### config.mk
export PLATFORM = asap7
export DESIGN_NAME = mem_access_unit
export DESIGN_NICKNAME = d
export VERILOG_FILES = /design/src/rtl/mem_access_unit_pkg.sv /design/src/rtl/mem_access_unit_load_align.sv /design/src/rtl/mem_access_unit.sv
export SDC_FILE = /design/constraint.sdc
export NUM_CORES = 1
export LEC_CHECK = 0
export ABC_AREA = 1
export BUFFER_PORTS_ARGS = -buffer_cell BUFx3_ASAP7_75t_R
export CAP_MARGIN = 30
export CORE_MARGIN = 2
export CORE_UTILIZATION = 55
export CORNER = BC
export DETAILED_ROUTE_END_ITERATION = 6
export PLACE_DENSITY = 0.88
export SETUP_SLACK_MARGIN = 30.0
export SYNTH_ARGS = -nofsm -noshare
export SYNTH_HDL_FRONTEND = slang
export SYNTH_HIERARCHICAL = 1
export SYNTH_MINIMUM_KEEP_SIZE = 0
export SYNTH_SLANG_ARGS = --single-unit
### constraint.sdc
# times in ps, capacitances in fF
create_clock -name clk -period 520 [get_ports clk]
set_clock_uncertainty 10 [all_clocks]
set_input_delay 26 -clock clk [delete_from_list [all_inputs] [get_ports clk]]
set_output_delay 26 -clock clk [all_outputs]
set_load 0.5 [all_outputs]
### src/rtl/mem_access_unit_pkg.sv
// Shared encodings and helpers for the memory-stage access controller.
package mem_access_unit_pkg;

  localparam int WORD = 64;

  typedef enum logic [1:0] {
    MEM_B = 2'b00,
    MEM_H = 2'b01,
    MEM_W = 2'b10,
    MEM_D = 2'b11
  } mem_size_t;

  typedef enum logic [1:0] {
    MA_IDLE = 2'b00,
    MA_REQ  = 2'b01,
    MA_WAIT = 2'b10,
    MA_DONE = 2'b11
  } ma_state_t;

  function automatic logic misaligned(input mem_size_t size, input logic [2:0] lane);
    case (size)
      MEM_B:   return 1'b0;
      MEM_H:   return lane[0];
      MEM_W:   return |lane[1:0];
      default: return |lane;
    endcase
  endfunction

  function automatic logic [7:0] byte_mask(input mem_size_t size);
    case (size)
      MEM_B:   return 8'h01;
      MEM_H:   return 8'h03;
      MEM_W:   return 8'h0F;
      default: return 8'hFF;
    endcase
  endfunction

endpackage

### src/rtl/mem_access_unit_load_align.sv
// Extracts the addressed lane from a doubleword and sign/zero-extends it.
module load_align
  import mem_access_unit_pkg::*;
(
  input  logic [WORD-1:0] rdata,
  input  logic [2:0]      lane,
  input  logic [1:0]      size,
  input  logic            sign_ext,
  output logic [WORD-1:0] result
);

  logic [WORD-1:0] shifted;

  always_comb begin
    shifted = rdata >> {lane, 3'b000};
    result  = shifted;
    case (mem_size_t'(size))
      MEM_B:   result = {{56{sign_ext & shifted[7]}},  shifted[7:0]};
      MEM_H:   result = {{48{sign_ext & shifted[15]}}, shifted[15:0]};
      MEM_W:   result = {{32{sign_ext & shifted[31]}}, shifted[31:0]};
      default: result = shifted;
    endcase
  end

endmodule

### src/rtl/mem_access_unit.sv
// Memory-stage controller: one load or store per start over a valid/ready
// doubleword bus, with alignment faults and a response timeout.
module mem_access_unit
  import mem_access_unit_pkg::*;
#(
  parameter int SIZE    = WORD,
  parameter int TIMEOUT = 255
) (
  input  logic            clk,
  input  logic            reset,
  input  logic            start,
  input  logic            mem_read,
  input  logic            mem_write,
  input  logic [1:0]      mem_size,
  input  logic            mem_signed,
  input  logic [SIZE-1:0] address,
  input  logic [SIZE-1:0] store_data,
  output logic [SIZE-1:0] read_data,
  output logic            stall,
  output logic            done,
  output logic            fault,
  output logic            bus_req,
  input  logic            bus_ready,
  output logic            bus_we,
  output logic [SIZE-1:0] bus_addr,
  output logic [SIZE-1:0] bus_wdata,
  output logic [7:0]      bus_wstrb,
  input  logic            bus_rvalid,
  input  logic [SIZE-1:0] bus_rdata
);

  localparam int CW = $clog2(TIMEOUT + 1);

  ma_state_t       state;
  logic [CW-1:0]   wait_cnt;
  logic            is_load;
  logic [1:0]      lat_size;
  logic            lat_signed;
  logic [2:0]      lat_lane;
  logic [2:0]      lane;
  logic            req_bad;
  logic [SIZE-1:0] load_value;

  always_comb begin
    lane    = address[2:0];
    req_bad = (mem_read == mem_write) | misaligned(mem_size_t'(mem_size), lane);
  end

  assign stall = ((state == MA_IDLE) && start) || (state == MA_REQ) || (state == MA_WAIT);

  load_align u_load_align (
    .rdata    (bus_rdata),
    .lane     (lat_lane),
    .size     (lat_size),
    .sign_ext (lat_signed),
    .result   (load_value)
  );

  always_ff @(posedge clk) begin
    if (reset) begin
      state      <= MA_IDLE;
      read_data  <= '0;
      done       <= 1'b0;
      fault      <= 1'b0;
      bus_req    <= 1'b0;
      bus_we     <= 1'b0;
      bus_addr   <= '0;
      bus_wdata  <= '0;
      bus_wstrb  <= '0;
      wait_cnt   <= '0;
      is_load    <= 1'b0;
      lat_size   <= '0;
      lat_signed <= 1'b0;
      lat_lane   <= '0;
    end else begin
      case (state)
        MA_IDLE: begin
          if (start) begin
            if (req_bad) begin
              fault <= 1'b1;
              done  <= 1'b1;
              state <= MA_DONE;
            end else begin
              bus_req    <= 1'b1;
              bus_we     <= mem_write;
              bus_addr   <= {address[SIZE-1:3], 3'b000};
              bus_wdata  <= store_data << {lane, 3'b000};
              bus_wstrb  <= byte_mask(mem_size_t'(mem_size)) << lane;
              is_load    <= mem_read;
              lat_size   <= mem_size;
              lat_signed <= mem_signed;
              lat_lane   <= lane;
              state      <= MA_REQ;
            end
          end
        end
        MA_REQ: begin
          if (bus_ready) begin
            bus_req  <= 1'b0;
            wait_cnt <= '0;
            state    <= MA_WAIT;
          end
        end
        MA_WAIT: begin
          // A response arriving on the final counted cycle still completes normally.
          if (bus_rvalid) begin
            if (is_load) read_data <= load_value;
            done  <= 1'b1;
            state <= MA_DONE;
          end else if (wait_cnt == CW'(TIMEOUT - 1)) begin
            fault <= 1'b1;
            done  <= 1'b1;
            state <= MA_DONE;
          end else begin
            wait_cnt <= wait_cnt + CW'(1);
          end
        end
        MA_DONE: begin
          done  <= 1'b0;
          fault <= 1'b0;
          state <= MA_IDLE;
        end
        default: state <= MA_IDLE;
      endcase
    end
  end

endmodule
### asap7_excerpts/config.mk
# Excerpt of asap7/config.mk
# A value set with ?= is a default, which the design's own settings replace.
export DONT_USE_CELLS          = *x1p*_ASAP7* *xp*_ASAP7*
export DONT_USE_CELLS          += SDF* ICG*
export MIN_ROUTING_LAYER       ?= M2
export MIN_CLK_ROUTING_LAYER   ?= M4
export MAX_ROUTING_LAYER       ?= M7
### asap7_excerpts/tech.lef
# Excerpt of asap7/lef/asap7_tech_1x_201209.lef
LAYER M2
  TYPE ROUTING ;
  DIRECTION HORIZONTAL ;
  WIDTH 0.018 ;
  PITCH 0.045 0.036 ;
END M2
LAYER M3
  TYPE ROUTING ;
  DIRECTION VERTICAL ;
  PITCH 0.036 ;
  WIDTH 0.018 ;
END M3
LAYER M4
  TYPE ROUTING ;
  DIRECTION HORIZONTAL ;
  PITCH 0.048 ;
  WIDTH 0.024 ;
END M4
LAYER M5
  TYPE ROUTING ;
  DIRECTION VERTICAL ;
  PITCH 0.048 ;
  WIDTH 0.024 ;
END M5
LAYER M6
  TYPE ROUTING ;
  DIRECTION HORIZONTAL ;
  PITCH 0.064 ;
  WIDTH 0.032 ;
END M6
LAYER M7
  TYPE ROUTING ;
  DIRECTION VERTICAL ;
  PITCH 0.064 ;
  WIDTH 0.032 ;
  TYPE ROUTING ;
  DIRECTION VERTICAL ;
END M7
# Excerpt of asap7/lef/asap7sc7p5t_28_R_1x_220121a.lef
SITE asap7sc7p5t
  CLASS CORE ;
  SIZE 0.054 BY 0.270 ;
END asap7sc7p5t
### asap7_excerpts/setRC.tcl
# Excerpt of asap7/setRC.tcl
# Resistance in kohm and capacitance in fF, per um of wire. Final timing uses extracted values instead.
set_layer_rc -layer M2 -resistance 4.62311E-02 -capacitance 1.84542E-01
set_layer_rc -layer M3 -resistance 3.63251E-02 -capacitance 1.53955E-01
set_layer_rc -layer M4 -resistance 2.03083E-02 -capacitance 1.89434E-01
set_layer_rc -layer M5 -resistance 1.93005E-02 -capacitance 1.71593E-01
set_layer_rc -layer M6 -resistance 1.18619E-02 -capacitance 1.76146E-01
set_layer_rc -layer M7 -resistance 1.25311E-02 -capacitance 1.47030E-01
set_wire_rc -signal -resistance 3.23151E-02 -capacitance 1.73323E-01
set_wire_rc -clock -resistance 5.13971E-02 -capacitance 1.44549E-01
### asap7_excerpts/cells.lib
/* Parts of the Liberty data used for synthesis and timing (excerpt, values as in the source). It
   holds, for a selection of cell families, the type with the most total area after synthesis of the
   first run. Some cells of the worst setup path after layout of the first run are included. Delay
   tables are given for some arcs of that path, cut to the rows and columns near its slews and
   loads. The other tables are samples, cut to their first index points. All files have the units
   and conditions of the first. Other cells, attributes and tables are omitted. */
/* asap7/lib/NLDM/asap7sc7p5t_AO_RVT_FF_nldm_211120.lib.gz */
library (asap7sc7p5t_AO_RVT_FF_nldm_211120) {
  delay_model : table_lookup;
  capacitive_load_unit (1,ff);
  leakage_power_unit : "1pW";
  time_unit : "1ps";
  voltage_unit : "1V";
  nom_temperature : 0;
  nom_voltage : 0.77;
  operating_conditions (PVT_0P77V_0C) {
    process : 1;
    temperature : 0;
    voltage : 0.77;
  }
  cell (AOI21x1_ASAP7_75t_R) {
    area : 0.11664;
    leakage_power () {
      value : 80.7926;
    }
    pin (Y) {
      direction : output;
      function : "(!A1 * !B) + (!A2 * !B)";
    }
    pin (A1) {
      direction : input;
      capacitance : 1.23979;
    }
    pin (A2) {
      direction : input;
      capacitance : 1.08977;
    }
    pin (B) {
      direction : input;
      capacitance : 1.24162;
    }
  }
}
/* asap7/lib/NLDM/asap7sc7p5t_INVBUF_RVT_FF_nldm_220122.lib.gz */
library (asap7sc7p5t_INVBUF_RVT_FF_nldm_211120) {
  lu_table_template (delay_template_7x7_x1) {
    variable_1 : input_net_transition;
    variable_2 : total_output_net_capacitance;
  }
  cell (INVx2_ASAP7_75t_R) {
    area : 0.05832;
    pin (Y) {
      direction : output;
      function : "!A";
      timing () {
        related_pin : "A";
        timing_sense : negative_unate;
        timing_type : combinational;
        cell_rise (delay_template_7x7_x1) {
          index_1 ("20, 40, 80");
          index_2 ("23.04, 46.08");
          values ( \
            "38.5453, 68.7406", \
            "45.7047, 75.9444", \
            "59.4439, 89.9515" \
          );
        }
      }
    }
    pin (A) {
      direction : input;
      capacitance : 1.32045;
    }
  }
}
/* asap7/lib/NLDM/asap7sc7p5t_OA_RVT_FF_nldm_211120.lib.gz */
library (asap7sc7p5t_OA_RVT_FF_nldm_211120) {
  lu_table_template (delay_template_7x7_x1) {
    variable_1 : input_net_transition;
    variable_2 : total_output_net_capacitance;
  }
  cell (OAI21x1_ASAP7_75t_R) {
    area : 0.11664;
    leakage_power () {
      value : 91.5746;
    }
    pin (Y) {
      direction : output;
      function : "(!A1 * !A2) + (!B)";
      timing () {
        related_pin : "A1";
        timing_sense : negative_unate;
        timing_type : combinational;
        cell_rise (delay_template_7x7_x1) {
          index_1 ("20, 40");
          index_2 ("1.44, 2.88, 5.76");
          values ( \
            "13.9745, 17.9575, 25.3339", \
            "18.0923, 23.2044, 31.831" \
          );
        }
      }
    }
    pin (A1) {
      direction : input;
      capacitance : 1.23921;
    }
    pin (A2) {
      direction : input;
      capacitance : 1.07892;
    }
    pin (B) {
      direction : input;
      capacitance : 1.37889;
    }
  }
}
/* asap7/lib/NLDM/asap7sc7p5t_SIMPLE_RVT_FF_nldm_211120.lib.gz */
library (asap7sc7p5t_SIMPLE_RVT_FF_nldm_250407) {
  lu_table_template (delay_template_7x7) {
    variable_1 : input_net_transition;
    variable_2 : total_output_net_capacitance;
  }
  cell (NAND2x1_ASAP7_75t_R) {
    area : 0.08748;
    pin (Y) {
      direction : output;
      function : "(!A) + (!B)";
      timing () {
        related_pin : "B";
        timing_sense : negative_unate;
        timing_type : combinational;
        cell_rise (delay_template_7x7) {
          index_1 ("80, 160");
          index_2 ("1.44, 2.88");
          values ( \
            "23.0692, 30.6842", \
            "32.0535, 42.1948" \
          );
        }
      }
    }
    pin (A) {
      direction : input;
      capacitance : 1.07898;
    }
    pin (B) {
      direction : input;
      capacitance : 1.08055;
    }
  }
  cell (OR4x1_ASAP7_75t_R) {
    area : 0.10206;
    pin (Y) {
      direction : output;
      function : "(A) + (B) + (C) + (D)";
      timing () {
        related_pin : "C";
        timing_sense : positive_unate;
        timing_type : combinational;
        cell_fall (delay_template_7x7) {
          index_1 ("10, 20, 40");
          index_2 ("0.72, 1.44, 2.88");
          values ( \
            "25.9044, 28.7735, 33.4832", \
            "27.6714, 30.5369, 35.2469", \
            "30.6466, 33.6204, 38.3894" \
          );
        }
      }
    }
    pin (A) {
      direction : input;
      capacitance : 0.65693;
    }
    pin (B) {
      direction : input;
      capacitance : 0.613645;
    }
    pin (C) {
      direction : input;
      capacitance : 0.612334;
    }
    pin (D) {
      direction : input;
      capacitance : 0.630443;
    }
  }
}
/* asap7/lib/NLDM/asap7sc7p5t_SEQ_RVT_FF_nldm_220123.lib */
library (asap7sc7p5t_SEQ_RVT_FF_nldm_220123) {
  lu_table_template (delay_template_7x7) {
    variable_1 : input_net_transition;
    variable_2 : total_output_net_capacitance;
  }
  power_lut_template (passive_power_template_7x1) {
    variable_1 : input_transition_time;
  }
  cell (DFFHQNx1_ASAP7_75t_R) {
    area : 0.2916;
    leakage_power () {
      value : 150.698;
    }
    pin (QN) {
      direction : output;
      function : "IQN";
      timing () {
        related_pin : "CLK";
        timing_sense : non_unate;
        timing_type : rising_edge;
        cell_fall (delay_template_7x7) {
          index_1 ("10, 20");
          index_2 ("0.72, 1.44, 2.88");
          values ( \
            "33.746, 37.3171, 43.095", \
            "36.461, 40.0331, 45.8049" \
          );
        }
      }
    }
    pin (CLK) {
      direction : input;
      capacitance : 0.52201;
      internal_power () {
        when : "(!D * !QN)";
        fall_power (passive_power_template_7x1) {
          index_1 ("5, 10, 20");
          values ( \
            "0.729938, 0.724046, 0.718802" \
          );
        }
      }
    }
    pin (D) {
      direction : input;
      capacitance : 0.62135;
    }
    ff (IQN,IQNN) {
      clocked_on : "CLK";
      next_state : "!D";
    }
  }
}
; Word-level counts from Yosys, hierarchy flattened
; Index checks and enable logic that the tools add are counted.
; Widths: inputs -> output; s select.
[op_classes]
reduce_logical = 18
n_eq_ne = 17
n_shift = 3
muxes = 28
add_sub_neg = 1
n_bitwise = 5
[ops]
columns = cell, count
row1 = $pmux 64 s3, 1
row2 = $shl 64x6->64, 1
row3 = $shr 64x6->64, 1
row4 = $mux 8, 7
row5 = $pmux 8 s3, 1
row6 = $pmux 8 s2, 1
row7 = $ne 2x2->1 const B, 6
row8 = $reduce_and 4->1, 3
row9 = $mux 2, 5
row10 = $pmux 1 s3, 3
row11 = $reduce_and 3->1, 3
row12 = $add 8x1->8 const B, 1
row13 = $eq 2x2->1 const B, 4
row14 = $eq 8x8->1 const B, 1
row15 = $mux 1, 8
row16 = $pmux 2 s4, 1
row17 = $shl 8x3->8, 1
row18 = $eq 2x1->1 const B, 3
row19 = $logic_not 2->1, 3
row20 = $reduce_and 5->1, 1
row21 = $reduce_bool 2->1, 2
row22 = $and 1x1->1, 3
row23 = $ne 3x2->1 const B, 1
row24 = $reduce_bool 3->1, 1
row25 = other kinds (9), 10
[totals]
reg_bits = 218
inputBits = 202
elab_cells = 86
out_inout_bits = 205

; Logic depth before layout (Yosys ltp)
; Gate-level depths: netlist of the first run.
[logic_depth]
depth_word = 8
ltp_mapped = 14
ltp_nobuf = 10

; Hierarchy
; The synthesis of the first run kept the hierarchy.
[by_module_without_submodules]
columns = mod, seq_area_each_um2, n_inst, area_each_um2, cells_per_inst
row1 = mem_access_unit, 63.569, 1, 179.349, 1528
row2 = load_align, 0.000, 1, 48.814, 430

; Worst setup path before layout of the first run
; No wires, ideal clock.
[synth_timing]
path_kind = register to register
startpoint = reg lat_lane[0]
endpoint = reg read_data[56]
setup_time_ps = 10.1
arrival_time_ps = 239.0
period_less_slack_ps = 259.0
t_required_ps = 499.9
path_stages_with_launch = 14
slack_ps = 261.0
n_path_buf = 4
path_cell_list = DFFHQNx1 > INVx1 > BUFx6f > BUFx12f > NAND2x1 > AOI21x1 > OAI21x1 > AOI21x1 > NOR2x2 > BUFx12f > BUFx12f > NAND3x2 > OR4x1 > OA211x2
[synth_via]
elab_chain_len = 3
word_cells_on_any_way = 5
classes_between = shift (1) / mux (1) / bitwise (3)
[synth_lines]
columns = element, line_no
row1 = start: declaration, mem_access_unit.sv:39  ; logic [2:0] lat_lane;
row2 = start signal: assignment, mem_access_unit.sv:92  ; lat_lane <= lane;
row3 = $shr 64x6->64 (*), mem_access_unit_load_align.sv:15  ; shifted = rdata >> {lane, 3'b000};
row4 = "$and 1x1->1, on equally long branches", "mem_access_unit_load_align.sv:20, mem_access_unit_load_align.sv:18, mem_access_unit_load_align.sv:19"
row5 = $pmux 64 s3 (*), mem_access_unit_load_align.sv:17  ; case (mem_size_t'(size))
row6 = net load_value[56], mem_access_unit.sv:42  ; logic [SIZE-1:0] load_value;
row7 = end signal: assignment, mem_access_unit.sv:107  ; if (is_load) read_data <= load_value;
row8 = end: declaration, mem_access_unit.sv:18  ; output logic [SIZE-1:0] read_data,
; Mark *: on every way through the listed nets, which the timed path passes. The rest lies on a longest branch.
; A chain may end at the register's enable or synchronous reset.

; Worst setup path in the final report of the first run
[layout_timing]
startpoint = reg lat_lane[0]
endpoint = reg read_data[42]
; The elaborated chain is that of the path after synthesis.

; Use of the excerpt's cells after synthesis of the first run
[synth_cell_usage]
columns = lib_cell, count, area_um2
row1 = DFFHQNx1, 218, 63.569
row2 = OAI21x1, 206, 24.028
row3 = AOI21x1, 180, 20.995
row4 = NAND2x1, 206, 18.021
row5 = OR4x1, 65, 6.634
row6 = INVx2, 6, 0.350
row7 = types not in the excerpt (31), 1077, 94.566
row8 = total, 1958, 228.162

; Slew, load and delay along the final worst setup path of the first run
; Loads are pin plus wire capacitance. Wire resistance can move a delay away from a plain table lookup.
[layout_path_start]
path_kind = register to register
launch_clock_arrival_ps = 75.2
[layout_path_arcs]
columns = lib_cell, pins, edges, wire_delay_in_ps, input_transition_ps, fanout, load_cap_fF, cell_delay_ps
row1 = DFFHQNx1, CLK to QN, rise to fall, 0.0, 13.3, 2, 2.08, 40.7
row2 = INVx2, A to Y, fall to rise, 0.1, 21.1, 32, 33.61, 51.1
row3 = INVx6, A to Y, rise to fall, 0.8, 108.2, 62, 58.03, 38.4
row4 = NAND2x1, B to Y, fall to rise, 28.8, 121.7, 2, 1.96, 30.9
row5 = AOI21x1, A2 to Y, rise to fall, 0.2, 35.7, 2, 2.84, 15.3
row6 = OAI21x1, A1 to Y, fall to rise, 0.3, 29.5, 2, 2.48, 19.1
row7 = AOI21x1, A2 to Y, rise to fall, 0.3, 31.4, 2, 4.08, 17.4
row8 = NOR2x2, B to Y, fall to rise, 0.3, 25.8, 14, 35.03, 49.2
row9 = BUFx3, A to Y, rise to rise, 11.2, 121.0, 8, 23.59, 47.4
row10 = NAND3x2, A to Y, rise to fall, 1.6, 53.9, 1, 1.01, 8.9
row11 = OR4x1, C to Y, fall to fall, 0.1, 14.1, 1, 0.54, 25.9
row12 = OA211x2, B to Y, fall to fall, 0.0, 12.1, 1, 0.69, 26.3
[layout_path_end]
arrival_time_ps = 489.6
t_required_ps = 581.1
slack_ps = 91.5

==> results of run 1 <==
==> per-layer routing <==
metal,routed length (um),up-vias
M7,0,-
M4,1050,364
M1,-,7951
M5,507,2
M6,0,0
M3,3890,1845
M2,2150,11100
==> synth_stat cells (all sizes together) <==
cell and n:
OA211 72, OR4 65, XOR2 2, OR3 5, OR2 24, DFFHQN 218, AOI22 1, AO21 120
AND4 1, NOR2 184, NOR3 2, NAND3 36, OA21 52, XNOR2 1, AND2 61, AOI211 9
AOI21 180, OAI22 8, OAI21 206, AND3 38, BUF 161, NAND2 215, TIELO 1, INV 296
==> worst max-delay path by stage <==
stage | to | slack (ps) | startpoint | depth (start not counted)
2_1_floorplan | read_data[56] | 261 | lat_lane[0] | 13
3_3_place_gp | read_data[33] | 126 | lat_lane[0] | 11
3_5_place_dp | read_data[33] | 120 | lat_lane[0] | 11
4_1_cts | read_data[42] | 120 | lat_lane[0] | 11
5_1_grt | read_data[42] | 103 | lat_lane[0] | 11
6_report | read_data[42] | 91 | lat_lane[0] | 11
==> state kept, by name, indices dropped and copies added, names as in the netlist <==
name	cells
bus_addr	61
bus_we	1
fault	1
is_load	1
lat_signed	1
wait_cnt	8
done	1
bus_wdata	64
lat_lane	3
bus_wstrb	8
bus_req	1
lat_size	2
read_data	64
state	2
==> cells in the final DEF (no fill, tap or decap), drive strengths merged <==
cell / synthesis / final
AND4: 1 / 1
NAND2: 215 / 215
OA21: 52 / 52
AOI211: 9 / 9
BUF: 161 / 976
OAI22: 8 / 8
OA211: 72 / 72
INV: 296 / 297
OAI21: 206 / 206
OR4: 65 / 65
AO21: 120 / 120
TIELO: 1 / 3
NOR3: 2 / 2
AND2: 61 / 61
XNOR2: 1 / 1
OR3: 5 / 5
AND3: 38 / 38
DFFHQN: 218 / 218
NOR2: 184 / 184
AOI22: 1 / 1
XOR2: 2 / 2
NAND3: 36 / 36
AOI21: 180 / 180
OR2: 24 / 24
==> where the power goes <==
group          internal [mW]  total [mW]  switching [mW]
clock network          0.400       0.653           0.253
logic                  0.318       0.687           0.369
registers              0.698       0.727          0.0289
total                   1.42        2.07           0.650
==> critical path: stages, from the launching register on <==
cell and delay (ps):
DFFHQNx1 41, INVx2 51, INVx6 38, NAND2x1 31, AOI21x1 15, OAI21x1 19, AOI21x1 17, NOR2x2 49
BUFx3 47, NAND3x2 9, OR4x1 26, OA211x2 26
==> what timing repair did <==
item,CTS,global route
resized for setup,0,0
hold buffers,487,7
hold endpoints to repair,152,7
==> stage by stage <==
stage               instance area, um2  hold slack, ps  total power [mW]  std cells  util, %
finish                             301            3.66              2.07       2924     74.2
floorplan                          228            18.4              1.17       1960        -
CTS                                301           -2.74              2.04       2917     74.1
global route                       301         -0.0546              2.11       2924     74.2
detailed placement                 257            26.1              1.31       2382     63.4
global placement                   256            25.8              1.31       2378     63.1
==> final cells by class <==
class                   instances  area [um2]  area share (%)
clock buffers                  47        8.02            2.66
well taps                     148        4.32            1.43
inverters                     296        13.3            4.40
multi-input cells            1282         136            45.3
clock inverters                 1      0.0729          0.0242
flip-flops and latches        218        63.6            21.1
tie cells                       3       0.131          0.0436
repair buffers                929        75.4            25.0
==> logic make-up (layout without fill, tap and decap cells) <==
logic type	after synthesis	after routing
compound gates	648	648
simple gates	631	631
buf+inv	457	1273
xor+xnor	3	3
flops	218	218
other cells	1	3
==> key figures, run 1 <==
Floorplanning
  – # rows: 74
  – Chip height: 24.4 um
  – Core area: 406 um2
  – IO Pins: 407
  – Die W: 24.4 um
  – Die area: 594 um2
  – Initial cell density of the core: 56.2%

Routing
  – Post-Route WL: 7.60 mm
  – Vias: 21.2k
  – Drt drc: 0
  – Routed vias/inst: 7.26
  – 1st-iter DRT viols: 475
  – DRT antenna net count: 0
  – DRT Pass-1 Iters: 6
  – Avg WL per Cell: 2.60 um

Yosys
  – Synth unique cells: 37
  – Seq cells post-synth: 218
  – Top cells by area, synth: DFFHQNx1, OAI21x1, AOI21x1, NAND2x1, NOR2x1
  – Area leader, netlist: DFFHQNx1
  – Mean Syn Cell Area: 0.117 um2
  – Simple-Gate Fraction of Synth Area: 28.0%
  – Compound-Gate Fraction of Synth Area: 31.6%
  – Main combinational cell family by area after synthesis: compound AO/OA/AOI/OAI gates
  – Xor/xnor share of the synthesized area: 0.211%
  – Synth Warn #: 33
  – Fraction of the mapped netlist area in adder cells: 0%
  – Synth top area share: 27.9%
  – Mapped Cells: 1958
  – Area of the mapped netlist: 228 um2
  – Sequential fraction of the synthesis area: 27.9%

Critical path
  – CP startpoint kind: register
  – CP Capture Type: register
  – Worst flop-to-flop path startpoint: lat_lane[0]
  – Worst-path maximum fanout: 62
  – Type of the worst setup path: reg2reg
  – CP arrival: 490 ps
  – FF-to-FF setup slack: 91 ps
  – CP required: 581 ps
  – Reg2reg path depth: 11
  – Critical R2R Capture: read_data[42]

CTS
  – Root Buffer: BUFx4
  – Clk buf depth: 3
  – # clock sinks: 218
  – CTS Buf Count: 26
  – CTS clk-pin slew, worst paths: 13 ps
  – Post-CTS setup buffer count: 0
  – Htree depth: 1
  – Clock latency on the worst-skew pair: 74 ps
  – CTS tree: built

Global routing
  – Vias in the first global route: 20.1k
  – Gr busiest metal: M3
  – Grt total ovfl: 0
  – M2 Usage GRT: 28.4%
  – Largest net degree at the start of global routing: 70
  – GR Util All Layers: 14.8%
  – M4 Use GR: 5.31%
  – M3 usage: 32.5%
  – First-pass GRT wire length: 11.2 mm

Place
  – RD Place Congestion: 0.606
  – Hpwl dp: 4.93 mm
  – I/O Buffers: 403
  – DP Worst Slack: 120 ps

Cells and area
  – Fraction of layout cells with a size suffix above 1: 44.9%
  – Nets: 2958
  – Fill count: 1730
  – Antenna Cells: 0
  – Area delta synth->final: 32.0%

Timing
  – F_max: 2.33 GHz
  – Least-Margin Pin Slew: 210 ps
  – Max transition margin: 34.5%
  – Final WS setup: 91.5 ps
  – RSZ-0062 raised after global routing: no
  – Max Transition Viols Final: 0
  – Setup_tns: 0 ps
  – Fin crit share: 82.4%
  – Final Hold Viols: 0
  – Fin crit period: 429 ps
  – Endpoints failing setup: 0

Power and ir drop
  – Power density over the cells: 6860 nW/um2
  – Worst vdd ir: 3000 uV
  – Leak pwr: 194 nW

Min path
  – Hold path startpoint: address[0]
  – Hold Crit Class: in2reg
  – Hold EP: lat_lane[0]
  – Worst hold path depth: 4

Status
  – Status: finished, final reports clean

Flow run
  – Max Cap Violations: 0
No activity file was read; power rests on OpenSTA's default activity.
==> run 2, diff against run 1 <==
--- a/config.mk
+++ b/config.mk
@@ -9,10 +9,10 @@
 export BUFFER_PORTS_ARGS = -buffer_cell BUFx3_ASAP7_75t_R
 export CAP_MARGIN = 30
 export CORE_MARGIN = 2
-export CORE_UTILIZATION = 55
+export CORE_UTILIZATION = 51
 export CORNER = BC
 export DETAILED_ROUTE_END_ITERATION = 6
-export PLACE_DENSITY = 0.88
+export PLACE_DENSITY = 0.86
 export SETUP_SLACK_MARGIN = 30.0
 export SYNTH_ARGS = -nofsm -noshare
 export SYNTH_HDL_FRONTEND = slang
==> constraint.sdc (replaced) <==
# times in ps, capacitances in fF
create_clock -name clk -period 375 [get_ports clk]
set_clock_uncertainty 10 [all_clocks]
set_input_delay 18.75 -clock clk [delete_from_list [all_inputs] [get_ports clk]]
set_output_delay 18.75 -clock clk [all_outputs]
set_load 0.5 [all_outputs]
==> run 2 against run 1 <==
  * Core utilization fell by 4.5 points
  * Sequential cell count unchanged
  * Worst setup slack got worse by 35 ps
  * Routed wire length increased by 2.1%
  * Global-route usage down 1.2 points
  * Register-to-register slack lost 35 ps
  * Die area is 6.5% higher
  * Clock power grew 20%
  * Sequential power grew 39%
  * Critical path type unchanged
  * Critical endpoint is now read_data[58]
  * Largest power group unchanged
==> key figures, run 2 (synthesis gave the netlist of run 1 again) <==
Cells and area
  – Nets: 3036 (+2.6%)
  – Area delta synth->final: 33.8%
  – Multi-input logic area: 136 um2 (about the same)
  – Biggest regs: bus_wdata (64), read_data (64), bus_addr (61)
  – Fill count: 1835 (+6.1%)
  – Register area: 63.6 um2 (unchanged)
  – Antenna Cells: 0 (unchanged)
  – Most frequent cells in the layout: BUFx2, BUFx3, INVx1, DFFHQNx1
  – Fraction of layout cells with a size suffix above 1: 46.4% (+1.5 points)
  – Layout Utilization: 69.7% (-4.5 points)
  – Commonest non-fill, non-tap cell in the layout: BUFx2

Routing
  – M4 routed WL: 1.08 mm (+2.7%)
  – Vias: 21.9k (+3.1%)
  – Routed length on M2: 2.19 mm (+2.0%)
  – 1st-iter DRT viols: 528 (+11%)
  – DRT Pass-1 Iters: 4 (-2)
  – Drt drc: 0 (unchanged)
  – Routed vias/inst: 7.27 (+0.23%)
  – Avg WL per Cell: 2.58 um (-0.75%)
  – DRT antenna net count: 0 (unchanged)
  – Post-Route WL: 7.76 mm (+2.1%)
  – Routed M3 length: 3.99 mm (+2.4%)

CTS
  – Clock latency on the worst-skew pair: 76 ps (about the same)
  – CTS clk-pin slew, worst paths: 13 ps (about the same)
  – Htree depth: 1 (unchanged)
  – Root Buffer: BUFx4
  – CTS tree: built
  – # clock sinks: 218 (unchanged)
  – CTS Buf Count: 28 (+7.7%)
  – Post-CTS setup buffer count: 0 (unchanged)
  – Clk buf depth: 3 (unchanged)

Global routing
  – Grt total ovfl: 0 (unchanged)
  – Largest net degree at the start of global routing: 90 (+29%)
  – M2 Usage GRT: 26.0% (-2.4 points)
  – M4 Use GR: 5.45% (+0.13 points)
  – M3 usage: 29.4% (-3.1 points)
  – Vias in the first global route: 20.1k (+0.30%)
  – GR Util All Layers: 13.6% (-1.2 points)
  – First-pass GRT wire length: 11.1 mm (-0.79%)
  – Gr busiest metal: M3

Timing
  – Fin crit period: 318 ps (-110 ps)
  – Setup_tns: 0 ps (unchanged)
  – F_max: 3.14 GHz (+35%)
  – Final WS setup: 56.6 ps (-34.9 ps)
  – Final Hold Viols: 0 (unchanged)
  – Least-Margin Pin Slew: 267 ps (+57.9 ps)
  – Max Transition Viols Final: 0 (unchanged)
  – Fin crit share: 84.9% (+2.5 points)
  – RSZ-0062 raised after global routing: no
  – Endpoints failing setup: 0 (unchanged)
  – Max transition margin: 16.4% (-18 points)

Critical path
  – FF-to-FF setup slack: 57 ps (-35 ps)
  – CP required: 437 ps (-144 ps)
  – CP startpoint kind: register
  – Worst-path maximum fanout: 32 (-48%)
  – Reg2reg path depth: 11 (unchanged)
  – CP arrival: 381 ps (-109 ps)
  – CP Capture Type: register
  – Type of the worst setup path: reg2reg

Place
  – Hpwl dp: 4.98 mm (+0.92%)
  – RD Place Congestion: 0.612 (+1.0%)
  – I/O Buffers: 403 (unchanged)
  – DP Worst Slack: 58.4 ps (-61.8 ps)

Floorplanning
  – Initial cell density of the core: 52.1% (-4.1 points)
  – Die W: 25.2 um (+3.2%)
  – Core area: 438 um2 (+7.9%)
  – # rows: 77 (+4.1%)
  – Chip height: 25.2 um (+3.2%)
  – Die area: 633 um2 (+6.5%)
  – IO Pins: 407 (unchanged)

Power and ir drop
  – Power density over the cells: 9050 nW/um2 (+32%)
  – Leak pwr: 196 nW (+1.4%)
  – Worst vdd ir: 4640 uV (+55%)

Flow run
  – Max Cap Violations: 0 (unchanged)

Status
  – Status: finished, final reports clean

Min path
  – Hold Crit Class: in2reg
  – Worst hold path depth: 6 (+2)
-- run 2: cell types whose count changed in the layout (fill, tap and decap cells not counted), moves of 3 or more --
cell / before / now
BUFx2: 501 / 564
BUFx8: 23 / 26
BUFx16f: 4 / 0
BUFx3: 424 / 433
BUFx6f: 7 / 14
BUFx4f: 6 / 11
BUFx24: 3 / 0
BUFx12: 5 / 0
-- run 2: per-stage QoR --
step | std cells | hold WS [ps] | power [mW] | area, um2
2_1_floorplan | 1960 | 11.2 | 1.62 | 228
3_3_place_gp | 2400 | 23.5 | 1.81 | 258
3_5_place_dp | 2400 | 24.0 | 1.82 | 258
4_1_cts | 2940 | -13.5 | 2.71 | 300
5_1_grt | 3007 | 0.0363 | 2.82 | 305
6_report | 3007 | 4.26 | 2.76 | 305
-- run 2: area by class of cell --
| class | count | area share [%] |
|---|---|---|
| Multi-Input combinational cell | 1282 | 44.7 |
| Timing Repair Buffer | 1005 | 26.4 |
| Sequential cell | 218 | 20.8 |
| Inverter | 296 | 4.34 |
| Clock buffer | 46 | 2.15 |
| Tap cell | 154 | 1.47 |
| Clock inverter | 3 | 0.0955 |
| Tie cell | 3 | 0.0430 |
-- run 2: report_power, final --
part / switching (mW) / leakage [nW] / internal [mW]
Clock: 0.355 / 5.63 / 0.429
Sequential: 0.0404 / 35.8 / 0.968
Combinational: 0.515 / 155 / 0.456
-- run 2: worst paths after layout --
check,start,end
setup / recovery,lat_lane[0],read_data[58]
hold / removal,bus_rdata[34],read_data[18]
setup reg to reg,lat_lane[0],read_data[58]
hold reg to reg,done,done
-- run 2: what timing repair did --
action	4_1_cts	5_1_grt
hold buffers	491	67
endpoints found under the hold margin	163	68
resized for setup	0	0
-- run 2: worst max-delay path, cell delays in order, from the launching register on --
cell and delay (ps):
DFFHQNx1 41, INVx2 24, BUFx3 42, NAND2x1 22, AOI21x1 11, OAI21x1 14, AOI21x1 12, NOR2x2 25
BUFx6f 32, NAND3x2 8, OR4x1 29, OA211x2 28
-- run 2: routing by layer --
layer / vias up / part of all wire [%]
M4: 395 / 14
M5: 12 / 6.4
M3: 1919 / 51
M6: 0 / 0.052
M1: 8104 / -
M2: 11400 / 28
M7: - / 0
==> run 3, diff against run 2 <==
==> constraint.sdc (replaced) <==
# times in ps, capacitances in fF
create_clock -name clk -period 270 [get_ports clk]
set_clock_uncertainty 10 [all_clocks]
set_input_delay 13.5 -clock clk [delete_from_list [all_inputs] [get_ports clk]]
set_output_delay 13.5 -clock clk [all_outputs]
set_load 0.5 [all_outputs]
==> run 3 against run 2 <==
  * Critical path depth increased by 1
  * Power increased by 40%
  * Final area increased by 5.0%
  * Maximum frequency increased by 20%
  * Combinational power increased by 48%
  * Global-route usage increased by 0.52 points
  * Critical path type unchanged
  * Highest routed layer unchanged
==> key figures, run 3 (synthesis gave the netlist of run 1 again) <==
Status
  – Status: finished, final reports clean

Critical path
  – CP startpoint kind: register
  – Critical path depth: 12 (+1)
  – Worst flop-to-flop path startpoint: lat_lane[0]
  – CP max stage cell: DFFHQNx1
  – Slowest stage delay, CP: 44 ps (about the same)
  – Crit-path cells: INVx3, BUFx6f, NAND2x2, AOI21x1, OAI21x1, AOI21x1, NOR2x2, BUFx12f, BUFx24, NAND3x2, OR4x1, OA211x2
  – Worst-path maximum fanout: 7 (-78%)
  – Critical path startpoint: lat_lane[0]
  – Critical R2R Capture: read_data[45]
  – Critical Path Most Common Cell: AOI21x1
  – FF-to-FF setup slack: 4 ps (-52 ps)
  – CP top delay family: buffers and inverters
  – CP required: 332 ps (-105 ps)
  – CP Capture Type: register
  – Critical path endpoint: read_data[45]
  – Reg2reg path depth: 12 (+1)
  – CP Buf/Inv Count: 4 (+1)
  – Type of the worst setup path: reg2reg
  – CP arrival: 328 ps (-53 ps)

Power and ir drop
  – Switch Pwr: 1.28 mW (+40%)
  – Worst vdd ir: 5780 uV (+24%)
  – Power density over the cells: 12000 nW/um2 (+33%)
  – Sequential power share: 36.3% (-0.2 points)
  – Internal Power: 2.59 mW (+40%)
  – Clock Power Share: 26.5% (-1.9 points)
  – Leak pwr: 214 nW (+9.2%)
  – Net Sw Frac: 33.0% (+0.10 points)
  – Combinational power share: 37.2% (+2.1 points)

Timing
  – Max transition margin: 36.8% (+20 points)
  – Max Transition Viols Final: 0 (unchanged)
  – F_max: 3.76 GHz (+20%)
  – RSZ-0062 raised after global routing: yes
  – Fin crit share: 98.4% (+14 points)
  – Least-Margin Pin Slew: 202 ps (-65.4 ps)
  – Endpoints failing setup: 0 (unchanged)
  – Final Hold Viols: 0 (unchanged)
  – Worst hold slack: 2.31 ps (-1.96 ps)
  – Setup_tns: 0 ps (unchanged)
  – Fin crit period: 266 ps (-52.7 ps)
  – Final WS setup: 4.28 ps (-52.3 ps)

Place
  – I/O Buffers: 403 (unchanged)
  – RD Place Congestion: 0.608 (-0.59%)
  – DP Worst Slack: -5.96 ps (-64.3 ps)
  – Hpwl dp: 5.04 mm (+1.4%)
  – Post-Place Cell Area: 263 um2 (+1.9%)
  – Placed Instances: 2431 (+1.3%)

Flow run
  – Max Cap Violations: 0 (unchanged)

Min path
  – Hold path startpoint: bus_rdata[9]
  – Hold Crit Class: in2reg

Cells and area
  – Multi-input logic area: 138 um2 (+0.82%)
  – Non-Filler Instances: 3151 (+4.8%)
  – Most frequent cells in the layout: BUFx2, BUFx3, INVx1, DFFHQNx1, OAI21x1
  – Post-route cell area: 321 um2 (+5.0%)
  – Register area: 63.6 um2 (about the same)
  – Nets: 3182 (+4.8%)
  – Biggest regs: bus_wdata (64), read_data (64), bus_addr (61)
  – Commonest non-fill, non-tap cell in the layout: BUFx2
  – Area delta synth->final: 40.6%
  – Fill count: 1642 (-11%)
  – Fraction of layout cells with a size suffix above 1: 49.5% (+3.1 points)
  – Antenna Cells: 0 (unchanged)

Floorplanning
  – Die area: 633 um2 (unchanged)
  – Die W: 25.2 um (unchanged)
  – Chip height: 25.2 um (unchanged)
  – # rows: 77 (unchanged)
  – IO Pins: 407 (unchanged)
  – Initial cell density of the core: 52.1% (unchanged)
  – Core area: 438 um2 (unchanged)

Global routing
  – GR Util All Layers: 14.1% (+0.52 points)
  – First-pass GRT wire length: 11.5 mm (+3.5%)
  – Vias in the first global route: 20.7k (+2.8%)
  – Grt total ovfl: 0 (unchanged)
  – Largest net degree at the start of global routing: 89 (-1.1%)

CTS
  – # clock sinks: 218 (unchanged)
  – Root Buffer: BUFx4
  – Clk buf depth: 3 (unchanged)
  – Htree depth: 1 (unchanged)
  – CTS tree: built
  – CTS Buf Count: 27 (-3.6%)
  – Clock latency on the worst-skew pair: 74 ps (-2 ps)
  – CTS clk-pin slew, worst paths: 13 ps (about the same)

Routing
  – Routed M3 length: 4.44 mm (+11%)
  – DRT antenna net count: 0 (unchanged)
  – M4 routed WL: 1.19 mm (+10%)
  – Vias: 23.1k (+5.6%)
  – Routed vias/inst: 7.33 (+0.81%)
  – Avg WL per Cell: 2.66 um (+3.2%)
  – DRT Pass-1 Iters: 4 (unchanged)
  – 1st-iter DRT viols: 537 (+1.7%)
  – Routed length on M2: 2.27 mm (+3.6%)
  – Drt drc: 0 (unchanged)
  – Post-Route WL: 8.39 mm (+8.2%)
  – DR top layer: M6
==> run 3: cell types whose count changed in the layout (fill, tap and decap cells not counted), sizes merged <==
cell,change
BUF,+145
INV,-1
==> run 3: timing repair <==
action,4_1_cts,5_1_grt
gates cloned,5,1
hold endpoints to repair,172,56
pin swaps,75,38
setup buffers,5,8
hold buffers,499,156
endpoints found under the setup margin,62,80
resized for setup,25,7
==> run 3: worst reg2reg max path: cells and delay by family, from the launching register on <==
| kind | cells | stage delay [ps] |
|---|---|---|
| buffers and inverters | 4 | 81 |
| AOI/OAI and AO/OA | 4 | 68 |
| and+or+nand+nor | 4 | 61 |
| DFF | 1 | 44 |
==> run 3: power groups by stage <==
stage | registers, mW | logic, mW | clock network [mW]
2_1_floorplan | 1.43 | 0.830 | 0
3_3_place_gp | 1.43 | 1.11 | 0
3_5_place_dp | 1.43 | 1.12 | 0
4_1_cts | 1.40 | 1.33 | 1.01
5_1_grt | 1.40 | 1.47 | 1.06
6_report | 1.40 | 1.44 | 1.02
==> run 3: area by class of cell <==
class	count	area share, %
clock buffers	44	1.91
inverters	296	4.16
tie cells	3	0.0409
repair buffers	1152	29.7
well taps	154	1.40
clock inverters	2	0.0546
flip-flops and latches	218	19.8
multi-input cells	1282	42.9
==> run 3: how the worst min path moves through the flow <==
stage               slack (ps)           end  cells past startpoint
floorplan                    6  bus_addr[14]                      2
global placement            18  bus_addr[36]                      3
detailed placement          19  bus_addr[34]                      3
CTS                        -38  bus_addr[36]                      5
global route              -0.4  bus_addr[58]                      8
finish                       2  read_data[1]                      6
==> run 3: metal layers <==
metal  global-route usage (%)  up-vias
M4                       6.03      442
M3                       31.4     2203
M1                          -     8392
M6                     0.0474        0
M2                       25.9    12100
M5                       4.83        8
M7                          0        -
==> run 3: through the flow <==
stage | utilization, % | power [mW]
floorplan | - | 2.26
global placement | 60.0 | 2.55
detailed placement | 60.0 | 2.56
CTS | 70.3 | 3.73
global route | 73.2 | 3.93
finish | 73.2 | 3.86
